## config.mk

```make
export PLATFORM = ihp-sg13g2
export DESIGN_NAME = sprite_char_ctrl_flat
export DESIGN_NICKNAME = d
export VERILOG_FILES = /design/src/rtl/sprite_char_ctrl_if.sv /design/src/rtl/sprite_char_ctrl.sv /design/src/flat_wrapper.sv
export SDC_FILE = /design/constraint.sdc
export NUM_CORES = 1
export LEC_CHECK = 0
export BUFFER_PORTS_ARGS = -buffer_cell sg13g2_buf_1
export CAP_MARGIN = 40
export CORE_ASPECT_RATIO = 1.25
export CORE_UTILIZATION = 40
export CTS_CLUSTER_SIZE = 4
export DETAILED_ROUTE_END_ITERATION = 8
export PLACE_DENSITY_LB_ADDON = 0.3
export SLEW_MARGIN = 20
export SYNTH_ARGS = -nofsm -noshare
export SYNTH_HDL_FRONTEND = slang
export SYNTH_SLANG_ARGS = --single-unit
```

## constraint.sdc

```tcl
create_clock -name clock -period 2.7 [get_ports clock]
set_input_delay 0.27 -clock clock [delete_from_list [all_inputs] [get_ports clock]]
set_output_delay 0.27 -clock clock [all_outputs]
set_load 0.02 [all_outputs]
```

## src/rtl/sprite_char_ctrl_if.sv

```systemverilog
// Sprite fetch / pixel write bus of the player-character controller.
//   sprite_addr  : {row,col} address to the 1-cycle-latency sprite ROM
//   sprite_data  : ROM colour, valid one cycle after sprite_addr
//   draw_x/y     : screen coordinate of the pixel being written
//   pixel_colour : colour presented to the VGA write arbiter
//   vga_write    : write strobe for the current pixel
// master = controller, slave = ROM / VGA side.
interface sprite_char_ctrl_if #(
  parameter int SPRITE_W = 16,
  parameter int SPRITE_H = 16,
  parameter int X_W      = 9,
  parameter int Y_W      = 8
);
  localparam int AX_W = $clog2(4 * SPRITE_W);
  localparam int AY_W = $clog2(3 * SPRITE_H);

  logic [AY_W+AX_W-1:0] sprite_addr;
  logic [5:0]           sprite_data;
  logic [X_W-1:0]       draw_x;
  logic [Y_W-1:0]       draw_y;
  logic [5:0]           pixel_colour;
  logic                 vga_write;

  modport master (
    output sprite_addr, draw_x, draw_y, pixel_colour, vga_write,
    input  sprite_data
  );

  modport slave (
    input  sprite_addr, draw_x, draw_y, pixel_colour, vga_write,
    output sprite_data
  );
endinterface

```

## src/rtl/sprite_char_ctrl.sv

```systemverilog
// Player-character controller: applies one-step move/attack actions with
// collision blocking and play-field clamping, and streams the character
// sprite from an external sprite ROM to the VGA pixel writer.
// Ports:
//   clock, reset        : clock, synchronous active-high reset
//   init                : reload start position, abort any draw
//   apply_action        : one-cycle pulse, apply user_input (ignored while drawing)
//   draw_start          : one-cycle pulse, start a sprite draw (IDLE only)
//   user_input[2:0]     : 001 attack, 010 up, 011 down, 100 left, 101 right
//   collision[3:0]      : blocked directions {right,left,down,up}
//   x_pos, y_pos        : character top-left position
//   facing, attacking   : character state
//   draw_busy, draw_done: draw in progress / one-cycle end-of-draw pulse
//   pix_bus             : sprite ROM and VGA pixel bus (master side)
module sprite_char_ctrl #(
  parameter int         SPRITE_W    = 16,
  parameter int         SPRITE_H    = 16,
  parameter int         X_W         = 9,
  parameter int         Y_W         = 8,
  parameter int         X_MIN       = 0,
  parameter int         X_MAX       = 304,
  parameter int         Y_MIN       = 0,
  parameter int         Y_MAX       = 224,
  parameter int         STEP        = 1,
  parameter int         INIT_X      = 127,
  parameter int         INIT_Y      = 88,
  parameter int         ANIM_DIV    = 8,
  parameter int         ATTACK_LEN  = 4,
  parameter logic [5:0] TRANSPARENT = 6'h3F
) (
  input  logic               clock,
  input  logic               reset,
  input  logic               init,
  input  logic               apply_action,
  input  logic               draw_start,
  input  logic [2:0]         user_input,
  input  logic [3:0]         collision,
  output logic [X_W-1:0]     x_pos,
  output logic [Y_W-1:0]     y_pos,
  output logic [1:0]         facing,
  output logic               attacking,
  output logic               draw_busy,
  output logic               draw_done,
  sprite_char_ctrl_if.master pix_bus
);
  localparam int PX_W   = $clog2(SPRITE_W);
  localparam int PY_W   = $clog2(SPRITE_H);
  localparam int N_W    = PX_W + PY_W;
  localparam int ANIM_W = $clog2(ANIM_DIV + 1);
  localparam int ATK_W  = $clog2(ATTACK_LEN + 1);

  typedef enum logic [1:0] {IDLE = 2'd0, DRAW = 2'd1, FLUSH = 2'd2} draw_state_t;

  // character state
  logic [X_W-1:0]    x_r;
  logic [Y_W-1:0]    y_r;
  logic [1:0]        facing_r;
  logic              attacking_r;
  logic              frame_r;
  logic [ANIM_W-1:0] anim_cnt_r;
  logic [ATK_W-1:0]  atk_cnt_r;

  // draw engine state
  draw_state_t       state_r;
  logic [N_W-1:0]    pix_cnt_r;
  logic [X_W-1:0]    base_x_r;
  logic [Y_W-1:0]    base_y_r;
  logic [1:0]        band_r;
  logic [1:0]        face_snap_r;
  logic [N_W+3:0]    sprite_addr_r;
  logic [X_W-1:0]    draw_x_r;
  logic [Y_W-1:0]    draw_y_r;
  logic              pix_valid_r;
  logic              draw_busy_r;
  logic              draw_done_r;

  // combinational helpers
  logic [X_W:0]      x_inc_s, x_dec_s;
  logic [Y_W:0]      y_inc_s, y_dec_s;
  logic [X_W-1:0]    x_right_s, x_left_s, x_nxt_s;
  logic [Y_W-1:0]    y_down_s, y_up_s, y_nxt_s;
  logic [1:0]        face_nxt_s;
  logic              move_s, blocked_s, moved_s, act_en_s;
  logic [1:0]        band_s;
  logic [N_W-1:0]    pix_nxt_s;

  // One extra bit so stepping past either edge is detected instead of wrapping.
  assign x_inc_s   = {1'b0, x_r} + (X_W+1)'(STEP);
  assign x_dec_s   = {1'b0, x_r} - (X_W+1)'(STEP);
  assign y_inc_s   = {1'b0, y_r} + (Y_W+1)'(STEP);
  assign y_dec_s   = {1'b0, y_r} - (Y_W+1)'(STEP);
  assign x_right_s = (x_inc_s > (X_W+1)'(X_MAX)) ? X_W'(X_MAX) : x_inc_s[X_W-1:0];
  assign x_left_s  = (x_dec_s[X_W] || (x_dec_s < (X_W+1)'(X_MIN))) ? X_W'(X_MIN) : x_dec_s[X_W-1:0];
  assign y_down_s  = (y_inc_s > (Y_W+1)'(Y_MAX)) ? Y_W'(Y_MAX) : y_inc_s[Y_W-1:0];
  assign y_up_s    = (y_dec_s[Y_W] || (y_dec_s < (Y_W+1)'(Y_MIN))) ? Y_W'(Y_MIN) : y_dec_s[Y_W-1:0];

  // Decode the requested move into new facing, candidate position and block flag.
  always_comb begin
    move_s     = 1'b0;
    blocked_s  = 1'b0;
    face_nxt_s = facing_r;
    x_nxt_s    = x_r;
    y_nxt_s    = y_r;
    case (user_input)
      3'b010: begin move_s = 1'b1; face_nxt_s = 2'b00; blocked_s = collision[0]; y_nxt_s = y_up_s;    end
      3'b011: begin move_s = 1'b1; face_nxt_s = 2'b01; blocked_s = collision[1]; y_nxt_s = y_down_s;  end
      3'b100: begin move_s = 1'b1; face_nxt_s = 2'b10; blocked_s = collision[2]; x_nxt_s = x_left_s;  end
      3'b101: begin move_s = 1'b1; face_nxt_s = 2'b11; blocked_s = collision[3]; x_nxt_s = x_right_s; end
      default: begin move_s = 1'b0; end
    endcase
  end

  // A step clamped at the field edge does not count as a move for animation.
  assign moved_s   = move_s && !blocked_s && ((x_nxt_s != x_r) || (y_nxt_s != y_r));
  assign act_en_s  = apply_action && !draw_busy_r;
  assign band_s    = attacking_r ? 2'b10 : {1'b0, frame_r};
  assign pix_nxt_s = pix_cnt_r + N_W'(1);

  // Character position, facing, walk animation and attack timer.
  always_ff @(posedge clock) begin
    if (reset || init) begin
      x_r         <= X_W'(INIT_X);
      y_r         <= Y_W'(INIT_Y);
      facing_r    <= 2'b01;
      attacking_r <= 1'b0;
      frame_r     <= 1'b0;
      anim_cnt_r  <= ANIM_W'(0);
      atk_cnt_r   <= ATK_W'(0);
    end else if (act_en_s) begin
      if (attacking_r) begin
        // every pulse during an attack ticks the timer; input is ignored
        if (atk_cnt_r == ATK_W'(0)) begin
          attacking_r <= 1'b0;
        end else begin
          atk_cnt_r <= atk_cnt_r - ATK_W'(1);
        end
      end else if (user_input == 3'b001) begin
        attacking_r <= 1'b1;
        atk_cnt_r   <= ATK_W'(ATTACK_LEN - 1);
      end else if (move_s) begin
        facing_r <= face_nxt_s;
        if (moved_s) begin
          x_r <= x_nxt_s;
          y_r <= y_nxt_s;
          if (anim_cnt_r == ANIM_W'(ANIM_DIV - 1)) begin
            anim_cnt_r <= ANIM_W'(0);
            frame_r    <= ~frame_r;
          end else begin
            anim_cnt_r <= anim_cnt_r + ANIM_W'(1);
          end
        end
      end
    end
  end

  // Draw FSM: DRAW issues one ROM address per cycle, coordinates and valid
  // trail by one cycle to line up with ROM data; FLUSH covers the last pixel.
  always_ff @(posedge clock) begin
    if (reset || init) begin
      state_r       <= IDLE;
      pix_cnt_r     <= N_W'(0);
      base_x_r      <= X_W'(0);
      base_y_r      <= Y_W'(0);
      band_r        <= 2'b00;
      face_snap_r   <= 2'b00;
      sprite_addr_r <= (N_W+4)'(0);
      draw_x_r      <= X_W'(0);
      draw_y_r      <= Y_W'(0);
      pix_valid_r   <= 1'b0;
      draw_busy_r   <= 1'b0;
      draw_done_r   <= 1'b0;
    end else begin
      draw_done_r <= 1'b0;
      case (state_r)
        IDLE: begin
          pix_valid_r <= 1'b0;
          if (draw_start) begin
            // snapshot pre-action state so a same-cycle action cannot tear the sprite
            base_x_r      <= x_r;
            base_y_r      <= y_r;
            band_r        <= band_s;
            face_snap_r   <= facing_r;
            pix_cnt_r     <= N_W'(0);
            sprite_addr_r <= {band_s, PY_W'(0), facing_r, PX_W'(0)};
            draw_busy_r   <= 1'b1;
            state_r       <= DRAW;
          end
        end
        DRAW: begin
          draw_x_r    <= base_x_r + X_W'(pix_cnt_r[PX_W-1:0]);
          draw_y_r    <= base_y_r + Y_W'(pix_cnt_r[N_W-1:PX_W]);
          pix_valid_r <= 1'b1;
          if (pix_cnt_r == {N_W{1'b1}}) begin
            state_r <= FLUSH;
          end else begin
            pix_cnt_r     <= pix_nxt_s;
            sprite_addr_r <= {band_r, pix_nxt_s[N_W-1:PX_W], face_snap_r, pix_nxt_s[PX_W-1:0]};
          end
        end
        FLUSH: begin
          pix_valid_r <= 1'b0;
          draw_busy_r <= 1'b0;
          draw_done_r <= 1'b1;
          state_r     <= IDLE;
        end
        default: begin
          pix_valid_r <= 1'b0;
          draw_busy_r <= 1'b0;
          state_r     <= IDLE;
        end
      endcase
    end
  end

  assign x_pos                = x_r;
  assign y_pos                = y_r;
  assign facing               = facing_r;
  assign attacking            = attacking_r;
  assign draw_busy            = draw_busy_r;
  assign draw_done            = draw_done_r;
  assign pix_bus.sprite_addr  = sprite_addr_r;
  assign pix_bus.draw_x       = draw_x_r;
  assign pix_bus.draw_y       = draw_y_r;
  assign pix_bus.pixel_colour = pix_bus.sprite_data;
  assign pix_bus.vga_write    = pix_valid_r && (pix_bus.sprite_data != TRANSPARENT);
endmodule

```

## src/flat_wrapper.sv

```systemverilog
// flat-port wrapper written by rule: the top's interface ports become plain ports
module sprite_char_ctrl_flat 
#(
  parameter int         SPRITE_W    = 16,
  parameter int         SPRITE_H    = 16,
  parameter int         X_W         = 9,
  parameter int         Y_W         = 8,
  parameter int         X_MIN       = 0,
  parameter int         X_MAX       = 304,
  parameter int         Y_MIN       = 0,
  parameter int         Y_MAX       = 224,
  parameter int         STEP        = 1,
  parameter int         INIT_X      = 127,
  parameter int         INIT_Y      = 88,
  parameter int         ANIM_DIV    = 8,
  parameter int         ATTACK_LEN  = 4,
  parameter logic [5:0] TRANSPARENT = 6'h3F
)
  (clock, reset, init, apply_action, draw_start, user_input, collision, x_pos, y_pos, facing, attacking, draw_busy, draw_done, pix_bus_sprite_addr, pix_bus_draw_x, pix_bus_draw_y, pix_bus_pixel_colour, pix_bus_vga_write, pix_bus_sprite_data);
  sprite_char_ctrl_if #(.SPRITE_W(SPRITE_W), .SPRITE_H(SPRITE_H), .X_W(X_W), .Y_W(Y_W)) pix_bus_i ();
  input  logic clock;
  input  logic reset;
  input  logic init;
  input  logic apply_action;
  input  logic draw_start;
  input  logic [2:0] user_input;
  input  logic [3:0] collision;
  output logic [X_W-1:0] x_pos;
  output logic [Y_W-1:0] y_pos;
  output logic [1:0] facing;
  output logic attacking;
  output logic draw_busy;
  output logic draw_done;
  output wire logic [$bits(pix_bus_i.sprite_addr)-1:0] pix_bus_sprite_addr;
  output wire logic [$bits(pix_bus_i.draw_x)-1:0] pix_bus_draw_x;
  output wire logic [$bits(pix_bus_i.draw_y)-1:0] pix_bus_draw_y;
  output wire logic [$bits(pix_bus_i.pixel_colour)-1:0] pix_bus_pixel_colour;
  output wire logic [$bits(pix_bus_i.vga_write)-1:0] pix_bus_vga_write;
  input wire logic [$bits(pix_bus_i.sprite_data)-1:0] pix_bus_sprite_data;
  assign pix_bus_sprite_addr = pix_bus_i.sprite_addr;
  assign pix_bus_draw_x = pix_bus_i.draw_x;
  assign pix_bus_draw_y = pix_bus_i.draw_y;
  assign pix_bus_pixel_colour = pix_bus_i.pixel_colour;
  assign pix_bus_vga_write = pix_bus_i.vga_write;
  assign pix_bus_i.sprite_data = pix_bus_sprite_data;
  sprite_char_ctrl #(.SPRITE_W(SPRITE_W), .SPRITE_H(SPRITE_H), .X_W(X_W), .Y_W(Y_W), .X_MIN(X_MIN), .X_MAX(X_MAX), .Y_MIN(Y_MIN), .Y_MAX(Y_MAX), .STEP(STEP), .INIT_X(INIT_X), .INIT_Y(INIT_Y), .ANIM_DIV(ANIM_DIV), .ATTACK_LEN(ATTACK_LEN), .TRANSPARENT(TRANSPARENT)) u_core (.clock(clock), .reset(reset), .init(init), .apply_action(apply_action), .draw_start(draw_start), .user_input(user_input), .collision(collision), .x_pos(x_pos), .y_pos(y_pos), .facing(facing), .attacking(attacking), .draw_busy(draw_busy), .draw_done(draw_done), .pix_bus(pix_bus_i));
endmodule
```

==> impl_results.md, run 1 <==
- Fin util: roughly half
- Post-synthesis mux area share: under 10%
- TNS Setup: 0 ns
- CP Buf/Inv Count: 2
- Metal2 Resource Use GR: around 20%
- Dpl ws: ~0.67 ns
- CP top delay family: simple AND/OR/NAND/NOR gates
- Number of max-cap violations: 0
- Mapped Area: between 9000 and 10000 um^2
- Synth top area cells: dfrbpq_1 (43%), a21oi_1 (8.0%), nand2_1 (6.9%)
- GPL Wtd Cong: between 0.5 and 0.6
- XOR/XNOR share of the synthesized area: 4.59%
- Min-delay worst type: primary input to flop
- Final number of hold-violating endpoints: 0
- Metal3 Resource Use GR: 11.1%
- Routing usage on Metal4: less than 1%
- Initial antenna violation count: 0
- Dpl hpwl: 16000 um
- CP max-delay cell: or4_1
- Startpoint types: flop
- Failing checks: fanout limit
- Simple-gate portion of the synthesized area: roughly a quarter
- Area share of the largest cell type after synthesis: roughly 43%
- Relative slew margins: 86.9%
- Tapcells: 0
- Antenna Cells: 0
- Site row count: 45
- Layout area overhead: 18.2%
- Synth Register Bits: 83
- RSZ-0062 raised after global routing: no
- Fin crit share: about three quarters
- Cell variety after synth: 37
- Leakage: ~0.8 uW
- Initial DRC count: 355
- # IOs: 76
- Worst setup EP type: flop
- Vias in the first global route: 4972
- Via count: slightly below 5000
- Worst EP arrival: between 2 and 2.5 ns
- Overflow after GRT: 0
- Main combinational cell family by area after synthesis: simple AND/OR/NAND/NOR gates
- Endpoints failing setup: 0
- Post-route minimum period: between 2 and 2.5 ns
- H-tree depth: 4
- Residual DRC: 0
- DRT Pass-1 Iters: 4
- Nets@finish: approximately 840
- CTS buffer count: 17
- Root Driver: buf_8
- Die W: 173 um
- Achievable Freq: about 0.49 GHz
- Worst-path clk slew: roughly 0.030 ns
- Starting Density: around two fifths
- Avg Synthesized Cell Area: around 14 um^2
- First-pass GRT wire length: roughly 31000 um
- CTS tree: built
- Max-fanout violation count: 1
- CP Cell Sequence: buf_1 -> or4_1 -> nor4_1 -> a22oi_1 -> and3_1 -> and4_1 -> a21oi_2 -> buf_1 -> nand4_1 -> a221oi_1
- Clock Path Buffers: 2
- Worst setup margin: 0.673 ns
- Worst slew pin tran: 0.328 ns
- Cell taking the most area after synthesis: dfrbpq_1
- Post-DRT Antenna Nets: 0
- Crit Path Class: flop to flop
- CP dominant cell by count: buf_1
- CP max stage delay: around 0.28 ns
- Synth warn: 1
- Final Max Slew Viols: 0
- CP required: 2.86 ns
- Outcome: finished with violations
- Compound-Gate Fraction of Synth Area: approximately 17%
- Die height: between 200 and 250 um
- Global router's overall resource usage: approximately 7.6%
- Max Fanout on Critical Path: 7
- Die Area: between 30000 and 40000 um^2
- Skew-Pair Late Insertion Delay: 0.30 ns
- Largest net degree at the start of global routing: 17
- Peak supply drop: roughly 14000 uV
- IO buf count: 75
- # Post-CTS Setup Buffers: 0
- Final Routed Wirelength: between 15000 and 20000 um
- Share of layout cells above drive strength 1: roughly 3.4%
- PwrDens: approximately 280 nW/um^2
- Drt wl/cell: about 24 um
- Vias/cell: around 6
- Count of clock tree sinks: 83
- Mapped Cells: around 660
- GRT Max-Usage Layer: Metal2
- Core ar.: about 23000 um^2
- CTS resizes: 0
- Cts hold-fix bufs: 0
- Seq/Total Area, Yosys: between 40% and 50%
- Clk_skew: around 0.0060 ns
-- synthesized netlist by cell type --
cell	number
a21oi_1	84
a21o_1	6
buf_8	4
or3_1	2
or4_1	4
and2_1	10
nor2_1	55
nand2_1	90
nand2b_1	8
buf_1	40
nand2b_2	1
nor2b_1	6
nand4_1	12
nor2_2	2
a21oi_2	1
nand3b_1	7
nor4_1	5
mux2_1	6
and4_1	5
a22oi_1	12
xor2_1	14
tiehi	1
nor3_2	2
xnor2_1	16
nand3_1	21
or2_1	9
a221oi_1	9
inv_1	24
nor4_2	2
nor2b_2	1
and3_1	10
o21ai_1	54
buf_16	1
buf_2	14
nor3_1	30
dfrbpq_1	83
buf_4	6
-- where the power goes --
group / total, uW / internal [uW] / switching [uW]
clock network: 1310 / 901 / 405
logic: 176 / 53.7 / 122
registers: 1680 / 1660 / 10.6
total: 3160 / 2620 / 538
-- cells in the final DEF, fill, tap and decap left out, drive strengths merged, types with 7 or more instances in the layout --
| master | synthesis | layout |
|---|---|---|
| a21oi | 85 | 85 |
| a221oi | 9 | 9 |
| a22oi | 12 | 12 |
| and2 | 10 | 10 |
| and3 | 10 | 10 |
| buf | 65 | 148 |
| dfrbpq | 83 | 83 |
| inv | 24 | 37 |
| nand2 | 90 | 90 |
| nand2b | 9 | 9 |
| nand3 | 21 | 21 |
| nand3b | 7 | 7 |
| nand4 | 12 | 12 |
| nor2 | 57 | 57 |
| nor2b | 7 | 7 |
| nor3 | 32 | 32 |
| nor4 | 7 | 7 |
| o21ai | 54 | 54 |
| or2 | 9 | 9 |
| tiehi | 1 | 83 |
| xnor2 | 16 | 16 |
| xor2 | 14 | 14 |
-- area by class of cell --
type,count,area (um^2)
fill,1421,12100
multi-input combinational,484,4640
inverter,24,131
sequential,83,4070
tie,83,602
clock inverter,13,70.8
timing repair buffer,131,954
clock buffer,17,749
-- registers in the layout, indices dropped and copies added, names as in the netlist, 3 cells and up --
signal                      flops
u_core.pix_bus.sprite_addr     12
u_core.y_pos                    8
u_core.pix_bus.draw_x           9
u_core.base_x_r                 9
u_core.x_pos                    9
u_core.base_y_r                 8
u_core.pix_bus.draw_y           8
u_core.anim_cnt_r               4
u_core.atk_cnt_r                3
-- worst min-delay path: stages --
cell    delay (ns)
buf_1         0.06
nor2_1        0.07
and3_1        0.09
-- layer usage --
| metal | routed length [um] | vias up |
|---|---|---|
| Metal5 | 0 | - |
| Metal4 | 1010 | 0 |
| Metal3 | 8200 | 187 |
| Metal2 | 10600 | 2213 |
| Metal1 | - | 2574 |
-- worst paths after layout --
kind | startpoint | endpoint | slack [ns] | cells past startpoint
max | u_core.x_pos[0] | u_core.x_pos[8] | 0.67 | 10
min | reset | u_core.atk_cnt_r[2] | 0.23 | 3
max reg2reg | u_core.x_pos[0] | u_core.x_pos[8] | 0.67 | 10
min reg2reg | u_core.atk_cnt_r[2] | u_core.atk_cnt_r[2] | 0.28 | 1
-- stage by stage --
stage                     hold slack, ns  area, um^2  total power [uW]  instances
after floorplan                    0.259       10100              1820        739
after global routing               0.234       11200              3250        835
final                              0.229       11200              3160        835
after global placement             0.272       10400              1860        805
after CTS                          0.212       11200              3180        835
after detailed placement           0.274       10400              1860        805
-- cell families (layout without fill, tap and decap cells) --
logic type,count (synthesis),in the layout
buffers and inverters,89,185
other,1,83
AOI/OAI and AO/OA,166,166
xor gates and xnor gates,30,30
muxes,6,6
and+or+nand+nor,282,282
DFF,83,83
(Power assumes the default switching activity.)
==> inputs of run 2 (changes only) <==
==> constraint.sdc (replaced) <==
create_clock -name clock -period 1.6 [get_ports clock]
set_input_delay 0.16 -clock clock [delete_from_list [all_inputs] [get_ports clock]]
set_output_delay 0.16 -clock clock [all_outputs]
set_load 0.02 [all_outputs]
==> run 2 against run 1 <==
  * The run ends with fanout limit, setup timing unresolved
  * Wire length grew 9.9%
  * Worst setup slack worse by 0.76 ns
  * Final cell count up 14%
  * Final area up 9.2%
  * Total power grew 71%
  * Largest cell class unchanged
==> impl_results.md, run 2 (synthesis results as in run 1) <==
- Most common cell after layout, fill and taps aside: buf_1 (unchanged)
- Largest net degree at the start of global routing: 17 (unchanged)
- Relative slew margins: 86.3% (was 86.9%)
- CTS buffer count: 17 (unchanged)
- Nets@finish: 957 (was 842)
- Worst reg2reg setup slack: -0.08 ns (was 0.67 ns)
- FF-to-FF Start: u_core.x_pos[7] (was u_core.x_pos[0])
- Startpoint types: flop (unchanged)
- Cts hold-fix bufs: 0 (unchanged)
- Antenna Cells: 0 (unchanged)
- Count of clock tree sinks: 83 (unchanged)
- Critical path launch point: u_core.x_pos[7] (was u_core.x_pos[0])
- Endpoints failing setup: 17 (was 0)
- Vias in the first global route: 5284 (was 4972)
- Dpl hpwl: 17300 um (was 16000 um)
- IO buf count: 75 (unchanged)
- Failing checks: fanout limit, setup timing (was fanout limit)
- Worst slew pin tran: 0.344 ns (was 0.328 ns)
- Clock Path Buffers: 2 (unchanged)
- Register area: 4080 um^2 (was 4070 um^2)
- CP required: 1.76 ns (was 2.86 ns)
- Post-DRT Antenna Nets: 0 (unchanged)
- Commonest non-fill, non-tap cells in the layout: buf_1 (219), nand2_1 (90), tiehi (83) (was buf_1 (129), nand2_1 (90), a21oi_1 (84))
- Final number of hold-violating endpoints: 0 (unchanged)
- Worst-case hold path end point: u_core.facing[1] (was u_core.atk_cnt_r[2])
- Initial antenna violation count: 0 (unchanged)
- Vias/cell: 5.89 (was 5.96)
- Reg-to-Reg End: u_core.x_pos[4] (was u_core.x_pos[8])
- Via count: 5597 (was 4974)
- Max reg flops: 12 (unchanged)
- PwrDens: 440 nW/um^2 (was 281 nW/um^2)
- Crit Path Class: flop to flop (unchanged)
- HP Start: user_input[2] (was reset)
- H-tree depth: 4 (unchanged)
- Die Area: 35800 um^2 (unchanged)
- CTS tree: built (unchanged)
- GPL Wtd Cong: 0.506 (was 0.536)
- Metal2 Wirelength: 11600 um (was 10600 um)
- Overflow after GRT: 0 (unchanged)
- Residual DRC: 0 (unchanged)
- Final Routed Wirelength: 21700 um (was 19800 um)
- Tapcells: 0 (unchanged)
- Clk_skew: 0.00535 ns (was 0.00602 ns)
- Core ar.: 23400 um^2 (unchanged)
- Max Fanout on Critical Path: 5 (was 7)
- Die height: 207 um (unchanged)
- Metal4 routed WL: 1560 um (was 1010 um)
- Share of layout cells above drive strength 1: 7.79% (was 3.35%)
- Leakage: 0.749 uW (was 0.802 uW)
- Die W: 173 um (unchanged)
- Placed Area: 11100 um^2 (was 10400 um^2)
- Number of max-cap violations: 0 (unchanged)
- R2R depth: 11 (was 10)
- Achievable Freq: 0.594 GHz (was 0.493 GHz)
- DRT Pass-1 Iters: 5 (was 4)
- Worst-path clk slew: 0.03 ns (about the same)
- Fin crit share: 105% (was 75.1%)
- Skew-Pair Late Insertion Delay: 0.30 ns (about the same)
- Site row count: 45 (unchanged)
- # IOs: 76 (unchanged)
- Worst EP arrival: 1.85 ns (was 2.19 ns)
- Peak supply drop: 13600 uV (about the same)
- RSZ-0062 raised after global routing: yes (was no)
- Layout area overhead: 29.1% (was 18.2%)
- Root Driver: buf_8 (unchanged)
- First-pass GRT wire length: 33700 um (was 31400 um)
- Initial DRC count: 333 (was 355)
- Fillers: 1379 (was 1421)
- Max-fanout violation count: 1 (unchanged)
- Area of the multi-input gates: 4710 um^2 (was 4640 um^2)
- Metal3 wire length: 8630 um (was 8200 um)
- Min-delay worst type: primary input to flop (unchanged)
- Post-route minimum period: 1.68 ns (was 2.03 ns)
- Global router's overall resource usage: 8.23% (was 7.59%)
- Design area: 12300 um^2 (was 11200 um^2)
- Starting Density: 40.7% (unchanged)
- TNS Setup: -0.604 ns (was 0 ns)
- Worst setup EP type: flop (unchanged)
- Drt wl/cell: 22.9 um (was 23.7 um)
- Worst setup margin: -0.0835 ns (was 0.673 ns)
- Outcome: finished with violations (unchanged)
- Final Max Slew Viols: 0 (unchanged)
- Hold depth: 4 (was 3)
==> run 2: cell count changes in the layout (fill, tap and decap cells not counted), sizes merged <==
cell / delta
buf: +115
==> run 2: cell type report <==
cell class	instances	share of cell area, %
Inverter	24	1.10
Tie cell	83	4.92
Sequential cell	83	33.3
Clock buffer	17	6.11
Timing Repair Buffer	246	15.6
Multi-Input combinational cell	484	38.5
Clock inverter	13	0.577
==> run 2: timing repair <==
| item | CTS | global route |
|---|---|---|
| resized for setup | 10 | 20 |
| setup endpoints to repair | 14 | 22 |
| pin swaps | 11 | 23 |
| setup buffers | 11 | 18 |
==> run 2: per-stage QoR <==
step	util, %	hold WS, ns	setup slack (ns)	total power, uW	instances
floorplan	-	0.259	0.00956	3070	739
global route	52.5	0.177	-0.157	5570	950
finish	52.5	0.157	-0.0835	5400	950
global placement	47.6	0.269	-0.0471	3180	895
detailed placement	47.6	0.271	-0.151	3180	895
CTS	51.6	0.146	-0.00339	5420	935
==> run 2: where the power goes <==
group          total, uW  switching, uW  internal (uW)
sequential          2830           17.3           2810
combinational        356            230            126
clock               2210            692           1520
total               5400            940           4460
==> run 2: layer usage <==
layer / up-vias / global-route usage, % / share of wire [%]
Metal5: - / 0 / 0
Metal4: 0 / 0.388 / 7.2
Metal3: 293 / 11.6 / 40
Metal2: 2489 / 22.0 / 53
Metal1: 2815 / - / -
==> run 2: how the worst max path moves through the flow <==
stage / to / slack (ns) / depth (start not counted)
2_1_floorplan: u_core.x_pos[8] / 0.01 / 9
3_3_place_gp: u_core.x_pos[8] / -0.05 / 11
3_5_place_dp: u_core.x_pos[8] / -0.15 / 11
4_1_cts: u_core.x_pos[8] / -0.003 / 11
5_1_grt: u_core.x_pos[8] / -0.16 / 10
6_report: u_core.x_pos[4] / -0.08 / 11
==> run 2: critical path, stage by stage (launching register included) <==
cell and delay, ns:
dfrbpq_2 0.21, or4_1 0.23, buf_1 0.08, or4_1 0.18, nand4_1 0.06, and3_1 0.14, nand4_1 0.15, o21ai_1 0.15
buf_2 0.13, nor2_2 0.06, buf_8 0.09, o21ai_1 0.08
==> inputs of run 3 (changes only) <==
--- a/config.mk
+++ b/config.mk
@@ -12,6 +12,7 @@
 export CTS_CLUSTER_SIZE = 4
 export DETAILED_ROUTE_END_ITERATION = 8
 export PLACE_DENSITY_LB_ADDON = 0.3
+export SKIP_CTS_REPAIR_TIMING = 1
 export SLEW_MARGIN = 20
 export SYNTH_ARGS = -nofsm -noshare
 export SYNTH_HDL_FRONTEND = slang
==> run 3 against run 2 <==
  * The flow still finishes with violations (fanout limit, setup timing)
  * Largest power group unchanged
  * Flip-flop and latch count stayed put
  * Critical path type unchanged
  * Die area stayed put
  * Count of clock-buffer cells in the layout stayed put
  * Clock skew hardly changed
==> impl_results.md, run 3 (synthesis results as in run 1) <==
- Post-route minimum period: 1.69 ns (was 1.68 ns)
- Core ar.: 23400 um^2 (unchanged)
- Worst setup EP type: flop (unchanged)
- TNS Setup: -0.881 ns (was -0.604 ns)
- # IOs: 76 (unchanged)
- CTS buffer count: 17 (unchanged)
- First-pass GRT wire length: 33200 um (was 33700 um)
- DRT Pass-1 Iters: 5 (unchanged)
- Vias/cell: 5.90 (was 5.89)
- Nets@finish: 940 (was 957)
- Antenna Cells: 0 (unchanged)
- Starting Density: 40.7% (unchanged)
- Largest net degree at the start of global routing: 17 (unchanged)
- Site row count: 45 (unchanged)
- Leakage: 0.758 uW (was 0.749 uW)
- Vias in the first global route: 5227 (was 5284)
- CTS tree: built (unchanged)
- Post-DRT Antenna Nets: 0 (unchanged)
- Failing checks: fanout limit, setup timing (unchanged)
- Die Area: 35800 um^2 (unchanged)
- Dpl hpwl: 17300 um (unchanged)
- Root Driver: buf_8 (unchanged)
- GPL Wtd Cong: 0.506 (unchanged)
- Final Routed Wirelength: 21300 um (was 21700 um)
- Tapcells: 0 (unchanged)
- Relative slew margins: 86.1% (was 86.3%)
- Via count: 5508 (was 5597)
- Min-delay worst type: primary input to flop (unchanged)
- Peak supply drop: 12100 uV (was 13600 uV)
- Number of max-cap violations: 0 (unchanged)
- Placed Area: 11100 um^2 (unchanged)
- Clock Path Buffers: 2 (unchanged)
- Fin crit share: 106% (was 105%)
- Dpl ws: -0.151 ns (unchanged)
- Die W: 173 um (unchanged)
- Die height: 207 um (unchanged)
- Skew-Pair Late Insertion Delay: 0.30 ns (about the same)
- Initial DRC count: 369 (was 333)
- Clk_skew: 0.00533 ns (was 0.00535 ns)
- Achievable Freq: 0.592 GHz (was 0.594 GHz)
- Max Fanout on Critical Path: 5 (unchanged)
- Commonest non-fill, non-tap cells in the layout: buf_1 (203), nand2_1 (90), tiehi (83) (was buf_1 (219), nand2_1 (90), tiehi (83))
- Metal3 wire length: 8560 um (was 8630 um)
- CP required: 1.76 ns (about the same)
- Outcome: finished with violations (unchanged)
- Overflow after GRT: 0 (unchanged)
- Fillers: 1379 (unchanged)
- Max-fanout violation count: 1 (unchanged)
- Worst slew pin tran: 0.348 ns (was 0.344 ns)
- Share of layout cells above drive strength 1: 7.07% (was 7.79%)
- Most common cell after layout, fill and taps aside: buf_1 (unchanged)
- Crit Path Class: flop to flop (unchanged)
- Global router's overall resource usage: 8.11% (was 8.23%)
- Worst EP arrival: 1.85 ns (about the same)
- RSZ-0062 raised after global routing: yes (unchanged)
- Worst-path clk slew: 0.03 ns (about the same)
- Metal4 routed WL: 1240 um (was 1560 um)
- Final number of hold-violating endpoints: 0 (unchanged)
- H-tree depth: 4 (unchanged)
- Drt wl/cell: 22.8 um (was 22.9 um)
- Metal2 Wirelength: 11500 um (was 11600 um)
- Count of clock tree sinks: 83 (unchanged)
- Residual DRC: 0 (unchanged)
- Max reg flops: 12 (unchanged)
- Design area: 12100 um^2 (was 12300 um^2)
- Worst setup margin: -0.0900 ns (was -0.0835 ns)
- Final Max Slew Viols: 0 (unchanged)
- Endpoints failing setup: 17 (unchanged)
- Pwr Total: 5390 uW (was 5400 uW)
- Layout area overhead: 27.3% (was 29.1%)
- PwrDens: 446 nW/um^2 (was 440 nW/um^2)
- Initial antenna violation count: 0 (unchanged)
- IO buf count: 75 (unchanged)
- Startpoint types: flop (unchanged)
## run 3: changes by cell type in the layout (fill, tap and decap cells not counted), sizes merged
cell  change
buf      -17
## run 3: worst paths after layout
kind | from | to | slack, ns | cells after the start
setup / recovery | u_core.x_pos[2] | u_core.x_pos[5] | -0.09 | 11
hold / removal | user_input[2] | u_core.facing[1] | 0.16 | 4
hold reg to reg | u_core.atk_cnt_r[2] | u_core.atk_cnt_r[2] | 0.27 | 1
setup reg to reg | u_core.x_pos[2] | u_core.x_pos[5] | -0.09 | 11
## run 3: worst max-delay path: stages (launching register included)
cell,delay (ns)
dfrbpq_2,0.20
buf_2,0.09
nor4_2,0.21
a21oi_1,0.14
nor3_2,0.11
nand2b_1,0.12
nor2b_2,0.13
a21oi_2,0.14
buf_1,0.10
buf_1,0.10
nand3_1,0.12
a22oi_1,0.11
## run 3: per-stage QoR
stage	instances	hold slack (ns)	utilization, %
floorplan	739	0.259	-
global placement	895	0.269	47.6
detailed placement	895	0.271	47.6
CTS	925	0.146	51.1
global route	933	0.177	51.8
finish	933	0.157	51.8
## run 3: routing by layer
| metal | GRT usage [%] | part of all wire [%] | vias to the layer above |
|---|---|---|---|
| Metal1 | - | - | 2782 |
| Metal2 | 21.8 | 54 | 2465 |
| Metal3 | 11.5 | 40 | 261 |
| Metal4 | 0.175 | 5.8 | 0 |
| Metal5 | 0 | 0 | - |
## run 3: layout make-up
type	count	area (um^2)	share of cell area, %
Clock inverter	13	70.8	0.585
Inverter	24	132	1.10
Clock buffer	17	749	6.20
Tie cell	83	602	4.98
Sequential cell	83	4070	33.7
Multi-Input combinational cell	484	4690	38.8
Timing Repair Buffer	229	1770	14.6
## run 3: power breakdown
group / internal [uW] / switching [uW]
clock: 1520 / 690
sequential: 2810 / 17.3
combinational: 123 / 226
total: 4450 / 934
